<file path="config.mk">
export PLATFORM = asap7
export DESIGN_NAME = bcd_arbiter
export DESIGN_NICKNAME = d
export VERILOG_FILES = /design/src/rtl/bcd_arbiter.sv
export SDC_FILE = /design/constraint.sdc
export NUM_CORES = 1
export LEC_CHECK = 0
export BUFFER_PORTS_ARGS = -buffer_cell BUFx4_ASAP7_75t_R
export CORE_AREA = 1 1 32.7 32.9
export CORNER = BC
export CTS_BUF_LIST = BUFx4_ASAP7_75t_R BUFx8_ASAP7_75t_R
export CTS_CLUSTER_SIZE = 10
export DETAILED_ROUTE_END_ITERATION = 16
export DIE_AREA = 0 0 33.7 33.9
export GPL_ROUTABILITY_DRIVEN = 0
export SYNTH_ARGS = -nofsm -noshare
export SYNTH_HDL_FRONTEND = slang
export SYNTH_SLANG_ARGS = --single-unit
</file>
<file path="constraint.sdc">
# times in ps, capacitances in fF
create_clock -name CLK -period 260 [get_ports CLK]
set_clock_uncertainty 10 [all_clocks]
set_input_delay 52 -clock CLK [delete_from_list [all_inputs] [get_ports CLK]]
set_output_delay 52 -clock CLK [all_outputs]
set_load 0.5 [all_outputs]
</file>
<file path="src/rtl/bcd_arbiter.sv">
// bcd_arbiter: round-robin sequencer sharing one bcd_encoder among NUM_REQ requesters.
// Define BCD_ARB_TIMEOUT_EN to enable the BUSY watchdog (rsp_error on timeout).
module bcd_arbiter #(
  parameter int BINARY_LENGTH  = 128,
  parameter int DECIMAL_LENGTH = 39,
  parameter int NUM_REQ        = 4,
  parameter int TIMEOUT_CYCLES = 1024
) (
  input  logic                             CLK,
  input  logic                             RST,
  input  logic [NUM_REQ-1:0]               req_valid,
  output logic [NUM_REQ-1:0]               req_ready,
  input  logic [NUM_REQ*BINARY_LENGTH-1:0] req_data,
  output logic [NUM_REQ-1:0]               rsp_valid,
  input  logic [NUM_REQ-1:0]               rsp_ready,
  output logic [DECIMAL_LENGTH*4-1:0]      rsp_bcd,
  output logic                             rsp_error,
  output logic [BINARY_LENGTH-1:0]         enc_binary,
  output logic                             enc_start,
  input  logic [DECIMAL_LENGTH*4-1:0]      enc_bcd,
  input  logic                             enc_ready
);

  localparam int OW = $clog2(NUM_REQ);
  localparam int RW = DECIMAL_LENGTH * 4;
  localparam logic [OW-1:0] LAST = OW'(NUM_REQ - 1);
  localparam logic [NUM_REQ-1:0] ONE = NUM_REQ'(1);

  typedef enum logic [2:0] {
    S_IDLE,
    S_START,
    S_SETTLE,
    S_BUSY,
    S_RESP
  } state_e;

  state_e                   state_q;
  logic [OW-1:0]            rr_ptr_q;
  logic [OW-1:0]            owner_q;
  logic [NUM_REQ-1:0]       rsp_valid_q;
  logic [RW-1:0]            rsp_bcd_q;
  logic [BINARY_LENGTH-1:0] enc_binary_q;
  logic                     enc_start_q;

  logic [OW-1:0] win_d;
  logic [OW-1:0] scan_d;
  logic          found_d;

  // Scan from rr_ptr upward; explicit wrap keeps non-power-of-two counts correct.
  always_comb begin
    win_d   = rr_ptr_q;
    scan_d  = rr_ptr_q;
    found_d = 1'b0;
    for (int k = 0; k < NUM_REQ; k++) begin
      if (!found_d && req_valid[scan_d]) begin
        found_d = 1'b1;
        win_d   = scan_d;
      end
      scan_d = (scan_d == LAST) ? '0 : scan_d + 1'b1;
    end
  end

  assign req_ready = (state_q == S_IDLE && found_d) ? (ONE << win_d) : '0;

`ifdef BCD_ARB_TIMEOUT_EN
  localparam int CW = (TIMEOUT_CYCLES > 1) ? $clog2(TIMEOUT_CYCLES) : 1;
  logic [CW-1:0] tmo_q;
  logic          rsp_error_q;
  logic          tmo_hit;
  assign tmo_hit   = (tmo_q == CW'(TIMEOUT_CYCLES - 1));
  assign rsp_error = rsp_error_q;
`else
  logic unused_tmo;
  assign unused_tmo = (TIMEOUT_CYCLES != 0);
  assign rsp_error  = 1'b0;
`endif

  always_ff @(posedge CLK) begin
    if (RST) begin
      state_q      <= S_IDLE;
      rr_ptr_q     <= '0;
      owner_q      <= '0;
      rsp_valid_q  <= '0;
      rsp_bcd_q    <= '0;
      enc_binary_q <= '0;
      enc_start_q  <= 1'b0;
`ifdef BCD_ARB_TIMEOUT_EN
      tmo_q        <= '0;
      rsp_error_q  <= 1'b0;
`endif
    end else begin
      enc_start_q <= 1'b0;
      unique case (state_q)
        S_IDLE: begin
          if (found_d) begin
            enc_binary_q <=
              req_data[int'(win_d)*BINARY_LENGTH +: BINARY_LENGTH];
            owner_q      <= win_d;
            enc_start_q  <= 1'b1;
            state_q      <= S_START;
          end
        end
        S_START: state_q <= S_SETTLE;
        // enc_ready may still show the previous result here
        S_SETTLE: begin
          state_q <= S_BUSY;
`ifdef BCD_ARB_TIMEOUT_EN
          tmo_q   <= '0;
`endif
        end
        S_BUSY: begin
          if (enc_ready) begin
            rsp_bcd_q   <= enc_bcd;
            rsp_valid_q <= ONE << owner_q;
            state_q     <= S_RESP;
`ifdef BCD_ARB_TIMEOUT_EN
            rsp_error_q <= 1'b0;
          end else if (tmo_hit) begin
            rsp_bcd_q   <= '0;
            rsp_error_q <= 1'b1;
            rsp_valid_q <= ONE << owner_q;
            state_q     <= S_RESP;
          end else begin
            tmo_q <= tmo_q + 1'b1;
`endif
          end
        end
        S_RESP: begin
          if (rsp_ready[owner_q]) begin
            rsp_valid_q <= '0;
            rr_ptr_q    <= (owner_q == LAST) ? '0 : owner_q + 1'b1;
            state_q     <= S_IDLE;
          end
        end
        default: state_q <= S_IDLE;
      endcase
    end
  end

  assign rsp_valid  = rsp_valid_q;
  assign rsp_bcd    = rsp_bcd_q;
  assign enc_binary = enc_binary_q;
  assign enc_start  = enc_start_q;

endmodule

</file>
==> results of run 1 <==
kinds of logic (layout without fill, tap and decap cells):
family | Yosys count | in the layout | share of synthesized area
buffers and inverters | 531 | 1705 | 0.1214
flip-flops | 296 | 296 | 0.3412
AND/OR/NAND/NOR | 583 | 583 | 0.2022
AO/OA/AOI/OAI | 732 | 732 | 0.3343
other | 1 | 1 | 0.0001729
XOR/XNOR | 1 | 1 | 0.0006340
state kept, by name, indices dropped and copies added (netlist names):
| register | flops |
|---|---|
| enc_start | 1 |
| rr_ptr_q | 2 |
| enc_binary | 128 |
| rsp_valid | 4 |
| state_q | 3 |
| owner_q | 2 |
| rsp_bcd | 156 |
worst min-delay path by stage:
stage	start	endpoint	slack, ps	depth (start not counted)
after detailed placement	enc_binary[22]$_SDFFE_PP0P_	enc_binary[22]$_SDFFE_PP0P_	38	2
after CTS	req_data[65]	enc_binary[65]$_SDFFE_PP0P_	0.1	3
after global routing	req_data[73]	enc_binary[73]$_SDFFE_PP0P_	2	3
after floorplan	enc_binary[119]$_SDFFE_PP0P_	enc_binary[119]$_SDFFE_PP0P_	37	2
after global placement	enc_binary[15]$_SDFFE_PP0P_	enc_binary[15]$_SDFFE_PP0P_	38	2
final	req_data[42]	enc_binary[42]$_SDFFE_PP0P_	9	3
critical path: stages, from the launching register on:
cell and delay, ps:
DFFHQNx2 53, NOR2x1 15, AOI22x1 11, AO32x2 31, AND2x4 17, AND3x1 19, BUFx4f 13
stage by stage:
stage	setup slack (ps)	instances	instance area (um2)	hold slack [ps]
floorplan	6.229	2144	253.0	36.56
global placement	-7.394	3296	357.4	37.56
detailed placement	-8.771	3296	357.4	37.77
CTS	-41.10	3582	383.7	0.1184
global route	-44.22	3611	388.8	2.138
finish	-29.81	3611	388.8	8.627
power by group through the flow:
| stage | Combinational, mW | Clock [mW] | Sequential, mW |
|---|---|---|---|
| 2_1_floorplan | 0.835 | 0 | 2.06 |
| 3_3_place_gp | 1.61 | 0 | 2.07 |
| 3_5_place_dp | 1.61 | 0 | 2.07 |
| 4_1_cts | 1.69 | 1.60 | 2.02 |
| 5_1_grt | 1.81 | 1.66 | 2.03 |
| 6_report | 1.74 | 1.58 | 2.02 |
routing by layer:
layer	vias to the layer above	routed length (um)	track usage
M1	9842	-	-
M2	13780	3895	0.2331
M3	2226	4632	0.1926
M4	661	1623	0.06419
M5	2	996	0.05577
M6	2	0	0
M7	-	0	0
repair_timing:
| action | in CTS | in global routing |
|---|---|---|
| pin swaps | 6 | 12 |
| cloned | 0 | 13 |
| hold buffers | 220 | 0 |
| resized for setup | 12 | 49 |
| hold endpoints to repair | 222 | 0 |
| setup buffers | 4 | 16 |
| endpoints found under the setup margin | 4 | 72 |
cell type report:
type | count | area share
tie | 1 | 0.0001125
clock inverter | 7 | 0.001950
sequential | 296 | 0.2221
multi-input combinational | 1316 | 0.3510
clock buffer | 56 | 0.02314
tap | 293 | 0.02198
inverter | 301 | 0.03398
timing repair buffer | 1341 | 0.3457
layout by cell type, fill, tap and decap left out, types with 2 or more instances in the layout:
cell,count
AOI211x1,58
OA211x2,161
BUFx4,978
AND3x1,330
AND2x2,61
BUFx6f,61
BUFx4f,7
NAND2x1,163
AND3x2,2
BUFx8,45
INVx2,4
NOR2x1,7
AO32x1,57
BUFx3,73
OR4x1,2
AO21x2,32
AOI22x1,2
DFFHQNx1,295
OAI22x1,58
BUFx12f,12
NAND2x2,4
BUFx2,220
AND4x1,2
OA21x2,61
INVx1,299
INVx3,3
OR3x1,6
AO21x1,228
AO221x1,71
==> summary.txt, run 1 <==
Pwr
  • Internal power: 3.886 mW
  • Pwr Total: 5.336 mW
  • VDD IR max: 5277 uV
  • Pleak: 260.5 nW
  • Combinational share of power: 0.326
  • Flop pwr share: 0.379
  • Switching share of total power: 0.2717
  • Cell Pwr Density: 13720 mW/mm2
  • Clock network power share: 0.295
  • NetSw: 1.450 mW

Worst setup path
  • Worst reg2reg path endpoint: enc_binary[104]$_SDFFE_PP0P_
  • Crit Path Category: reg -> out
  • CP endpoint: req_ready[3]
  • Maximum net fanout on the critical path: 5
  • Reg2Reg Depth: 8
  • R2R Path Start: rr_ptr_q[0]$_SDFFE_PP0P_
  • CP Data Arrival Time: 228 ps
  • CP Capture Type: output port
  • Critical path startpoint category: flip-flop
  • Reg2reg setup slack: -15 ps
  • Critical Path RT: 198 ps
  • Critical Path Start: rr_ptr_q[1]$_SDFFE_PP0P_

STA
  • Final setup viols: 30
  • Fin crit period: 289.8 ps
  • Final hold vios: 0
  • RSZ-0062 raised after global routing: true
  • Post-route setup TNS: -354.7 ps
  • Final setup margin: -29.81 ps
  • Relative slew slack: 0.3313
  • Worst-Margin Slew: 214.0 ps
  • Maximum clock rate: 3451 MHz
  • Final period utilization: 1.115
  • Fin. max-slew vios: 0

Synth
  • Mapped Cells: 2144
  • Syn_area_per_cell: 0.1180 um2
  • Syn nets: 2823
  • Count leader, synth: AND3x1
  • Distinct cells, synth: 32
  • Syn. warnings: 1
  • Top FF cell, synth: DFFHQNx1
  • Yosys reg bits: 296
  • Synth async-reset ratio: 0
  • Top post-synthesis cells by area: DFFHQNx1 34%, AND3x1 11%, AO21x1 8.0%
  • Synthesized area: 253.0 um2
  • Most frequent cells after synthesis: 331 x AND3x1, 300 x INVx1, 296 x DFFHQNx1
  • Sequential area share after synthesis: 0.3412
  • Share of the synthesized area in the top cell type: 0.3412
  • Dominant cell type by area after synthesis: DFFHQNx1

Finish
  • Fill cells: 4861
  • Share of cells above drive strength 1: 0.5235
  • Post-layout util: 0.3889
  • Nets@finish: 3975
  • Reg area: 86.33 um2
  • Multi-input gate area in the final layout: 136.5 um2
  • Area Overhead vs Synth: 53.67%
  • Diode count: 0

Clock network
  • # clock sinks: 296
  • Max clock buf depth: 3
  • Clock H-tree levels: 2
  • Clock transition at the registers of the reported paths: 12 ps
  • CTS root buffer: BUFx8
  • TritonCTS clock tree: built
  • CTS Buf Count: 39
  • Worst skew pair latency: 66 ps

Run status
  • Failing checks: setup timing
  • Status: complete, but fails checks

Detailed routing
  • Number of remaining DRC errors: 0
  • 1st-pass router iterations: 4
  • DR vias: 26510
  • Final wirelength: 11150 um
  • Drt initial violations: 724
  • Via density: 7.342
  • Wire length per cell: 3.087 um
  • Antenna Nets Post-Route: 0

Floorplan
  • Chip width: 33.70 um
  • Row Count: 117
  • Starting Density: 0.2531
  • Die area: 0.001142 mm2
  • Core area: 999.6 um2
  • Die height: 33.90 um
  • Boundary pin count: 973

Job
  • Maxcap violations: 0

Global routing
  • GRT Util Overall: 0.1098
  • Largest net degree at the start of global routing: 75
  • Vias in the first global route: 23470
  • GRT overflow: 0
  • First-pass GRT wire length: 15320 um

Placement
  • Input/output buffers: 971
  • Hpwl dp: 8522 um

Hold path
  • Worst min-delay path category: in -> reg
Note: power is estimated with default switching activity, not from simulation.
==> run 2, diff against run 1 <==
CTS_BUF_LIST = BUFx8_ASAP7_75t_R   (was BUFx4_ASAP7_75t_R BUFx8_ASAP7_75t_R)
CTS_CLUSTER_SIZE = unset   (was 10)
==> run 2 against run 1 <==
The flow still finishes with violations (setup timing). Maximum frequency is 0.54% lower. Die area stayed put. Combinational power hardly changed. Via count decreased by 0.20%. Routed wire length fell by 0.74%. Setup slack got worse by 1.6 ps. Largest power group unchanged.
==> summary.txt, run 2 (synthesis gave the netlist of run 1 again) <==
Run status
  • Status: complete, but fails checks
  • Failing checks: setup timing

STA
  • Relative slew slack: 0.5081
  • Fin. max-slew vios: 0
  • Worst-Margin Slew: 157.4 ps
  • Fin crit period: 291.4 ps
  • Final setup margin: -31.38 ps
  • Maximum clock rate: 3432 MHz
  • RSZ-0062 raised after global routing: true
  • Final period utilization: 1.121
  • Final hold vios: 0
  • Final setup viols: 4

Worst setup path
  • Cell mode on critical path: NAND2x2
  • Maximum net fanout on the critical path: 14
  • Worst reg2reg path endpoint: enc_binary[115]$_SDFFE_PP0P_
  • CP Capture Type: output port
  • Critical Path RT: 198 ps
  • Crit Path Category: reg -> out
  • Reg2Reg Depth: 7
  • CP peak stage delay: 43 ps
  • Critical path startpoint category: flip-flop
  • CP Buf/Inv Count: 3
  • Delay-heaviest family, CP: buffers and inverters
  • R2R Path Start: rr_ptr_q[1]$_SDFFE_PP0P_
  • CP Cell Sequence: BUFx3, NAND2x2, OAI21x1, NAND2x2, BUFx6f, AND3x1, BUFx4f
  • CP Data Arrival Time: 229 ps
  • Crit-path slowest cell: DFFHQNx1
  • Reg2reg setup slack: 5 ps

Finish
  • Share of cells above drive strength 1: 0.5158
  • Nets@finish: 3944
  • Max FFs per register: 156
  • Commonest non-fill, non-tap cells in the layout: 971 x BUFx4, 330 x AND3x1, 311 x INVx1, 295 x DFFHQNx1, 229 x AO21x1
  • Area Overhead vs Synth: 52.18%
  • Most common cell after layout, fill and taps aside: BUFx4
  • Diode count: 0
  • Cell area after layout: 385.0 um2
  • Finished Layout Cells: 3585

Placement
  • Input/output buffers: 971
  • Cell Count Post-Placement: 3296
  • Dpl cell area: 357.4 um2
  • Hpwl dp: 8522 um

Global routing
  • Largest net degree at the start of global routing: 75
  • First-pass GRT wire length: 15320 um
  • Vias in the first global route: 23470
  • GRT Util Overall: 0.1099
  • GRT overflow: 0

Floorplan
  • Chip width: 33.70 um
  • Boundary pin count: 973
  • Die height: 33.90 um
  • Die area: 0.001142 mm2
  • Core area: 999.6 um2
  • Starting Density: 0.2531
  • Row Count: 117

Hold path
  • Worst min-delay path category: in -> reg
  • Critical hold path startpoint: req_data[290]
  • Hold depth: 3
  • Hold path endpoint: enc_binary[34]$_SDFFE_PP0P_

Pwr
  • Flop pwr share: 0.383
  • Clock network power share: 0.293
  • Pleak: 256.7 nW
  • Switching share of total power: 0.2774
  • VDD IR max: 5674 uV
  • Cell Pwr Density: 13700 mW/mm2
  • Internal power: 3.812 mW
  • NetSw: 1.463 mW
  • Combinational share of power: 0.324

Detailed routing
  • Number of remaining DRC errors: 0
  • Drt initial violations: 654
  • Final wirelength: 11070 um
  • 1st-pass router iterations: 5
  • DR vias: 26460
  • Via density: 7.380
  • Antenna Nets Post-Route: 0
  • Wire length per cell: 3.086 um

Clock network
  • # clock sinks: 296
  • Clock transition at the registers of the reported paths: 12 ps
  • TritonCTS clock tree: built
  • CTS root buffer: BUFx8
  • Clock H-tree levels: 2
  • Worst skew pair latency: 66 ps
  • CTS Buf Count: 39
  • Max clock buf depth: 3

Job
  • Maxcap violations: 0
[run 2: cell types whose count changed in the layout (fill, tap and decap cells not counted)]
cell	change
BUFx2	-20
INVx1	+12
BUFx4	-7
BUFx12f	-6
BUFx3	-3
BUFx4f	-3
BUFx6f	-3
BUFx8	+2
INVx4	+2
AO21x1	+1
AO21x2	-1
INVx2	+1
INVx3	-1
[run 2: area by class of cell]
type	count	area (um2)
Clock buffer	47	8.223
Clock inverter	21	1.443
Fill cell	4848	614.6
Inverter	301	13.21
Multi-Input combinational cell	1316	136.5
Sequential cell	296	86.33
Tap cell	293	8.544
Tie cell	1	0.04374
Timing Repair Buffer	1310	130.7
[run 2: worst max-delay path by stage]
stage                     depth (start not counted)                     start                     endpoint
after floorplan                                   8              req_valid[3]                 req_ready[0]
after CTS                                         6  rr_ptr_q[1]$_SDFFE_PP0P_                 req_ready[1]
after detailed placement                          9              req_valid[3]  enc_binary[51]$_SDFFE_PP0P_
after global routing                              6  rr_ptr_q[1]$_SDFFE_PP0P_                 req_ready[3]
after global placement                            9              req_valid[3]  enc_binary[32]$_SDFFE_PP0P_
final                                             7  rr_ptr_q[0]$_SDFFE_PP0P_                 req_ready[1]
[run 2: power by group through the flow]
stage / logic, mW / clock network (mW) / registers (mW)
floorplan: 0.835 / 0 / 2.06
global route: 1.78 / 1.63 / 2.03
CTS: 1.69 / 1.57 / 2.02
global placement: 1.61 / 0 / 2.07
detailed placement: 1.61 / 0 / 2.07
finish: 1.71 / 1.55 / 2.02
[run 2: timing repair]
action / 4_1_cts / 5_1_grt
pin swaps: 6 / 8
gates cloned: 0 / 9
endpoints found under the hold margin: 204 / 0
hold buffers: 200 / 0
setup buffers: 4 / 10
gates resized for setup: 12 / 23
endpoints found under the setup margin: 4 / 74
[run 2: per-stage QoR]
step / utilization / setup WS, ps / total power, mW / hold WS [ps] / TNS [ps]
5_1_grt: 0.3851 / -45.11 / 5.430 / 1.460 / -177.7
3_5_place_dp: 0.3575 / -8.771 / 3.677 / 37.77 / -225.5
2_1_floorplan: - / 6.229 / 2.895 / 36.56 / 0
4_1_cts: 0.3823 / -41.57 / 5.275 / 0.006953 / -163.5
6_report: 0.3851 / -31.38 / 5.276 / 8.400 / -119.2
3_3_place_gp: 0.3575 / -7.394 / 3.678 / 37.56 / -181.3
[run 2: per-layer routing]
metal	vias up	GRT usage	routed length, um
M1	9785	-	-
M2	13640	0.2319	3789
M3	2367	0.1916	4538
M4	659	0.06605	1727
M5	6	0.05705	1009
M6	4	0	0
M7	-	0	0
[run 2: worst register-to-register path: cells and delay by family, from the launching register on]
family,cells,stage delay [ps]
AO/OA/AOI/OAI,4,64
buffers and inverters,2,48
flip-flops,1,53
AND/OR/NAND/NOR,1,78
==> run 3, diff against run 2 <==
CORE_AREA = 0.5 0.5 33 33.2   (was 1 1 32.7 32.9)
CTS_CLUSTER_SIZE = 40   (was unset)
DIE_AREA = 0 0 33.5 33.7   (was 0 0 33.7 33.9)
==> run 3 against run 2 <==
The flow still finishes with violations (setup timing). Combinational power rose by 6%. Maximum frequency fell by 3.0%. Via count rose by 0.94%. Sequential share of layout area fell by 0.96 points. Flip-flop and latch count did not move.
==> summary.txt, run 3 (synthesis gave the netlist of run 1 again) <==
Placement
  • Input/output buffers: 971
  • Hpwl dp: 8027 um
  • Cell Count Post-Placement: 3313

Detailed routing
  • Drt initial violations: 697
  • DR vias: 26710
  • 1st-pass router iterations: 4
  • Final wirelength: 10790 um
  • Number of remaining DRC errors: 0
  • Wire length per cell: 2.909 um
  • Antenna Nets Post-Route: 0
  • Via density: 7.201

Run status
  • Failing checks: setup timing
  • Status: complete, but fails checks

Clock network
  • Clock transition at the registers of the reported paths: 11 ps
  • CTS root buffer: BUFx8
  • Max clock buf depth: 3
  • CTS Buf Count: 41
  • Clock H-tree levels: 2
  • Worst skew pair latency: 68 ps
  • TritonCTS clock tree: built
  • # clock sinks: 296

Pwr
  • Pleak: 274.8 nW
  • VDD IR max: 8895 uV
  • Cell Pwr Density: 13330 mW/mm2
  • Pwr Total: 5.360 mW

Worst setup path
  • Reg2reg setup slack: -20 ps
  • CP Capture Type: output port
  • Crit Path Category: reg -> out
  • CP Data Arrival Time: 238 ps
  • Reg2Reg Depth: 14
  • Worst reg2reg path endpoint: enc_binary[43]$_SDFFE_PP0P_
  • R2R Path Start: rr_ptr_q[0]$_SDFFE_PP0P_
  • Critical path startpoint category: flip-flop
  • Maximum net fanout on the critical path: 4
  • Critical Path RT: 198 ps

Finish
  • Area Overhead vs Synth: 58.97%
  • Share of cells above drive strength 1: 0.5320
  • Commonest non-fill, non-tap cells in the layout: 969 x BUFx4, 328 x AND3x1, 318 x INVx1, 295 x DFFHQNx1, 255 x BUFx2
  • Diode count: 0
  • Post-layout util: 0.3825
  • Most common cell after layout, fill and taps aside: BUFx4
  • Nets@finish: 4056
  • Max FFs per register: 156
  • Fill cells: 5027
  • Finished Layout Cells: 3709

Global routing
  • M2 usage: 0.2384
  • M3 usage: 0.1903
  • Gr busiest metal: M2
  • First-pass GRT wire length: 15040 um
  • Vias in the first global route: 24520
  • Largest net degree at the start of global routing: 58
  • GRT Util Overall: 0.1090
  • GRT overflow: 0
  • GR Util M4: 0.05789

Floorplan
  • Die height: 33.70 um
  • Row Count: 120
  • Chip width: 33.50 um
  • Boundary pin count: 973
  • Starting Density: 0.2406
  • Die area: 0.001129 mm2
  • Core area: 0.001052 mm2

STA
  • Fin crit period: 300.3 ps
  • Final setup margin: -40.33 ps
  • RSZ-0062 raised after global routing: true
  • Post-route setup TNS: -1070 ps
  • Maximum clock rate: 3330 MHz
  • Fin. max-slew vios: 0
  • Final hold vios: 0
  • Relative slew slack: 0.6536
  • Worst-Margin Slew: 110.9 ps
  • Final period utilization: 1.155
  • Final setup viols: 98

Hold path
  • Hold path endpoint: enc_binary[95]$_SDFFE_PP0P_
  • Hold depth: 3
  • Worst min-delay path category: in -> reg
  • Critical hold path startpoint: req_data[95]

Job
  • Maxcap violations: 0
-- run 3: cell count changes in the layout (fill, tap and decap cells not counted), sizes merged --
cell / delta
INV: +10
BUF: +106
-- run 3: worst max-delay path, stage by stage, from the launching register on --
cell and delay, ps:
DFFHQNx2 46, BUFx3 18, OR3x1 23, AOI22x1 16
BUFx6f 16, NAND2x2 7, BUFx6f 14, AND2x4 15
BUFx6f 11
-- run 3: timing repair --
item	in CTS	in global routing
setup buffers	33	11
pin swaps	63	26
setup endpoints to repair	40	126
cloned	16	12
hold buffers	255	0
resized for setup	99	63
hold endpoints to repair	256	0
-- run 3: per-stage QoR --
step	instance area [um2]	setup WS [ps]	hold slack, ps
after detailed placement	358.8	-21.53	37.99
after floorplan	253.0	6.229	36.56
after global routing	402.2	-57.28	1.736
after global placement	358.8	-20.93	37.74
final	402.2	-40.33	8.665
after CTS	397.2	-53.81	0.009978
-- run 3: power breakdown --
group / internal (mW) / switching, mW
sequential: 1.94 / 0.0839
combinational: 1.12 / 0.699
clock: 0.784 / 0.730
-- run 3: cell type report --
class | instances | area (um2) | area share
flip-flops and latches | 296 | 86.33 | 0.2147
multi-input cells | 1316 | 136.9 | 0.3404
tie cells | 1 | 0.04374 | 0.0001088
inverters | 301 | 13.21 | 0.03285
clock inverters | 31 | 1.997 | 0.004967
repair buffers | 1420 | 147.4 | 0.3665
clock buffers | 43 | 7.523 | 0.01871
well taps | 301 | 8.777 | 0.02183
-- run 3: worst max path at each step --
stage                                   startpoint  slack, ps                           to  depth (start not counted)
after floorplan                       req_valid[3]          6                 req_ready[0]                          8
after global placement                req_valid[0]        -21   enc_binary[7]$_SDFFE_PP0P_                          9
after detailed placement              req_valid[0]        -22  enc_binary[10]$_SDFFE_PP0P_                          9
after CTS                 rr_ptr_q[0]$_SDFFE_PP0P_        -54                 req_ready[0]                          8
after global routing      rr_ptr_q[0]$_SDFFE_PP0P_        -57                 req_ready[0]                          8
final                     rr_ptr_q[0]$_SDFFE_PP0P_        -40                 req_ready[0]                          8
-- run 3: per-layer routing --
layer	vias up	routed length, um
M4	672	1579
M7	-	0
M3	2227	4461
M1	10010	-
M5	2	900
M2	13790	3842
M6	4	6
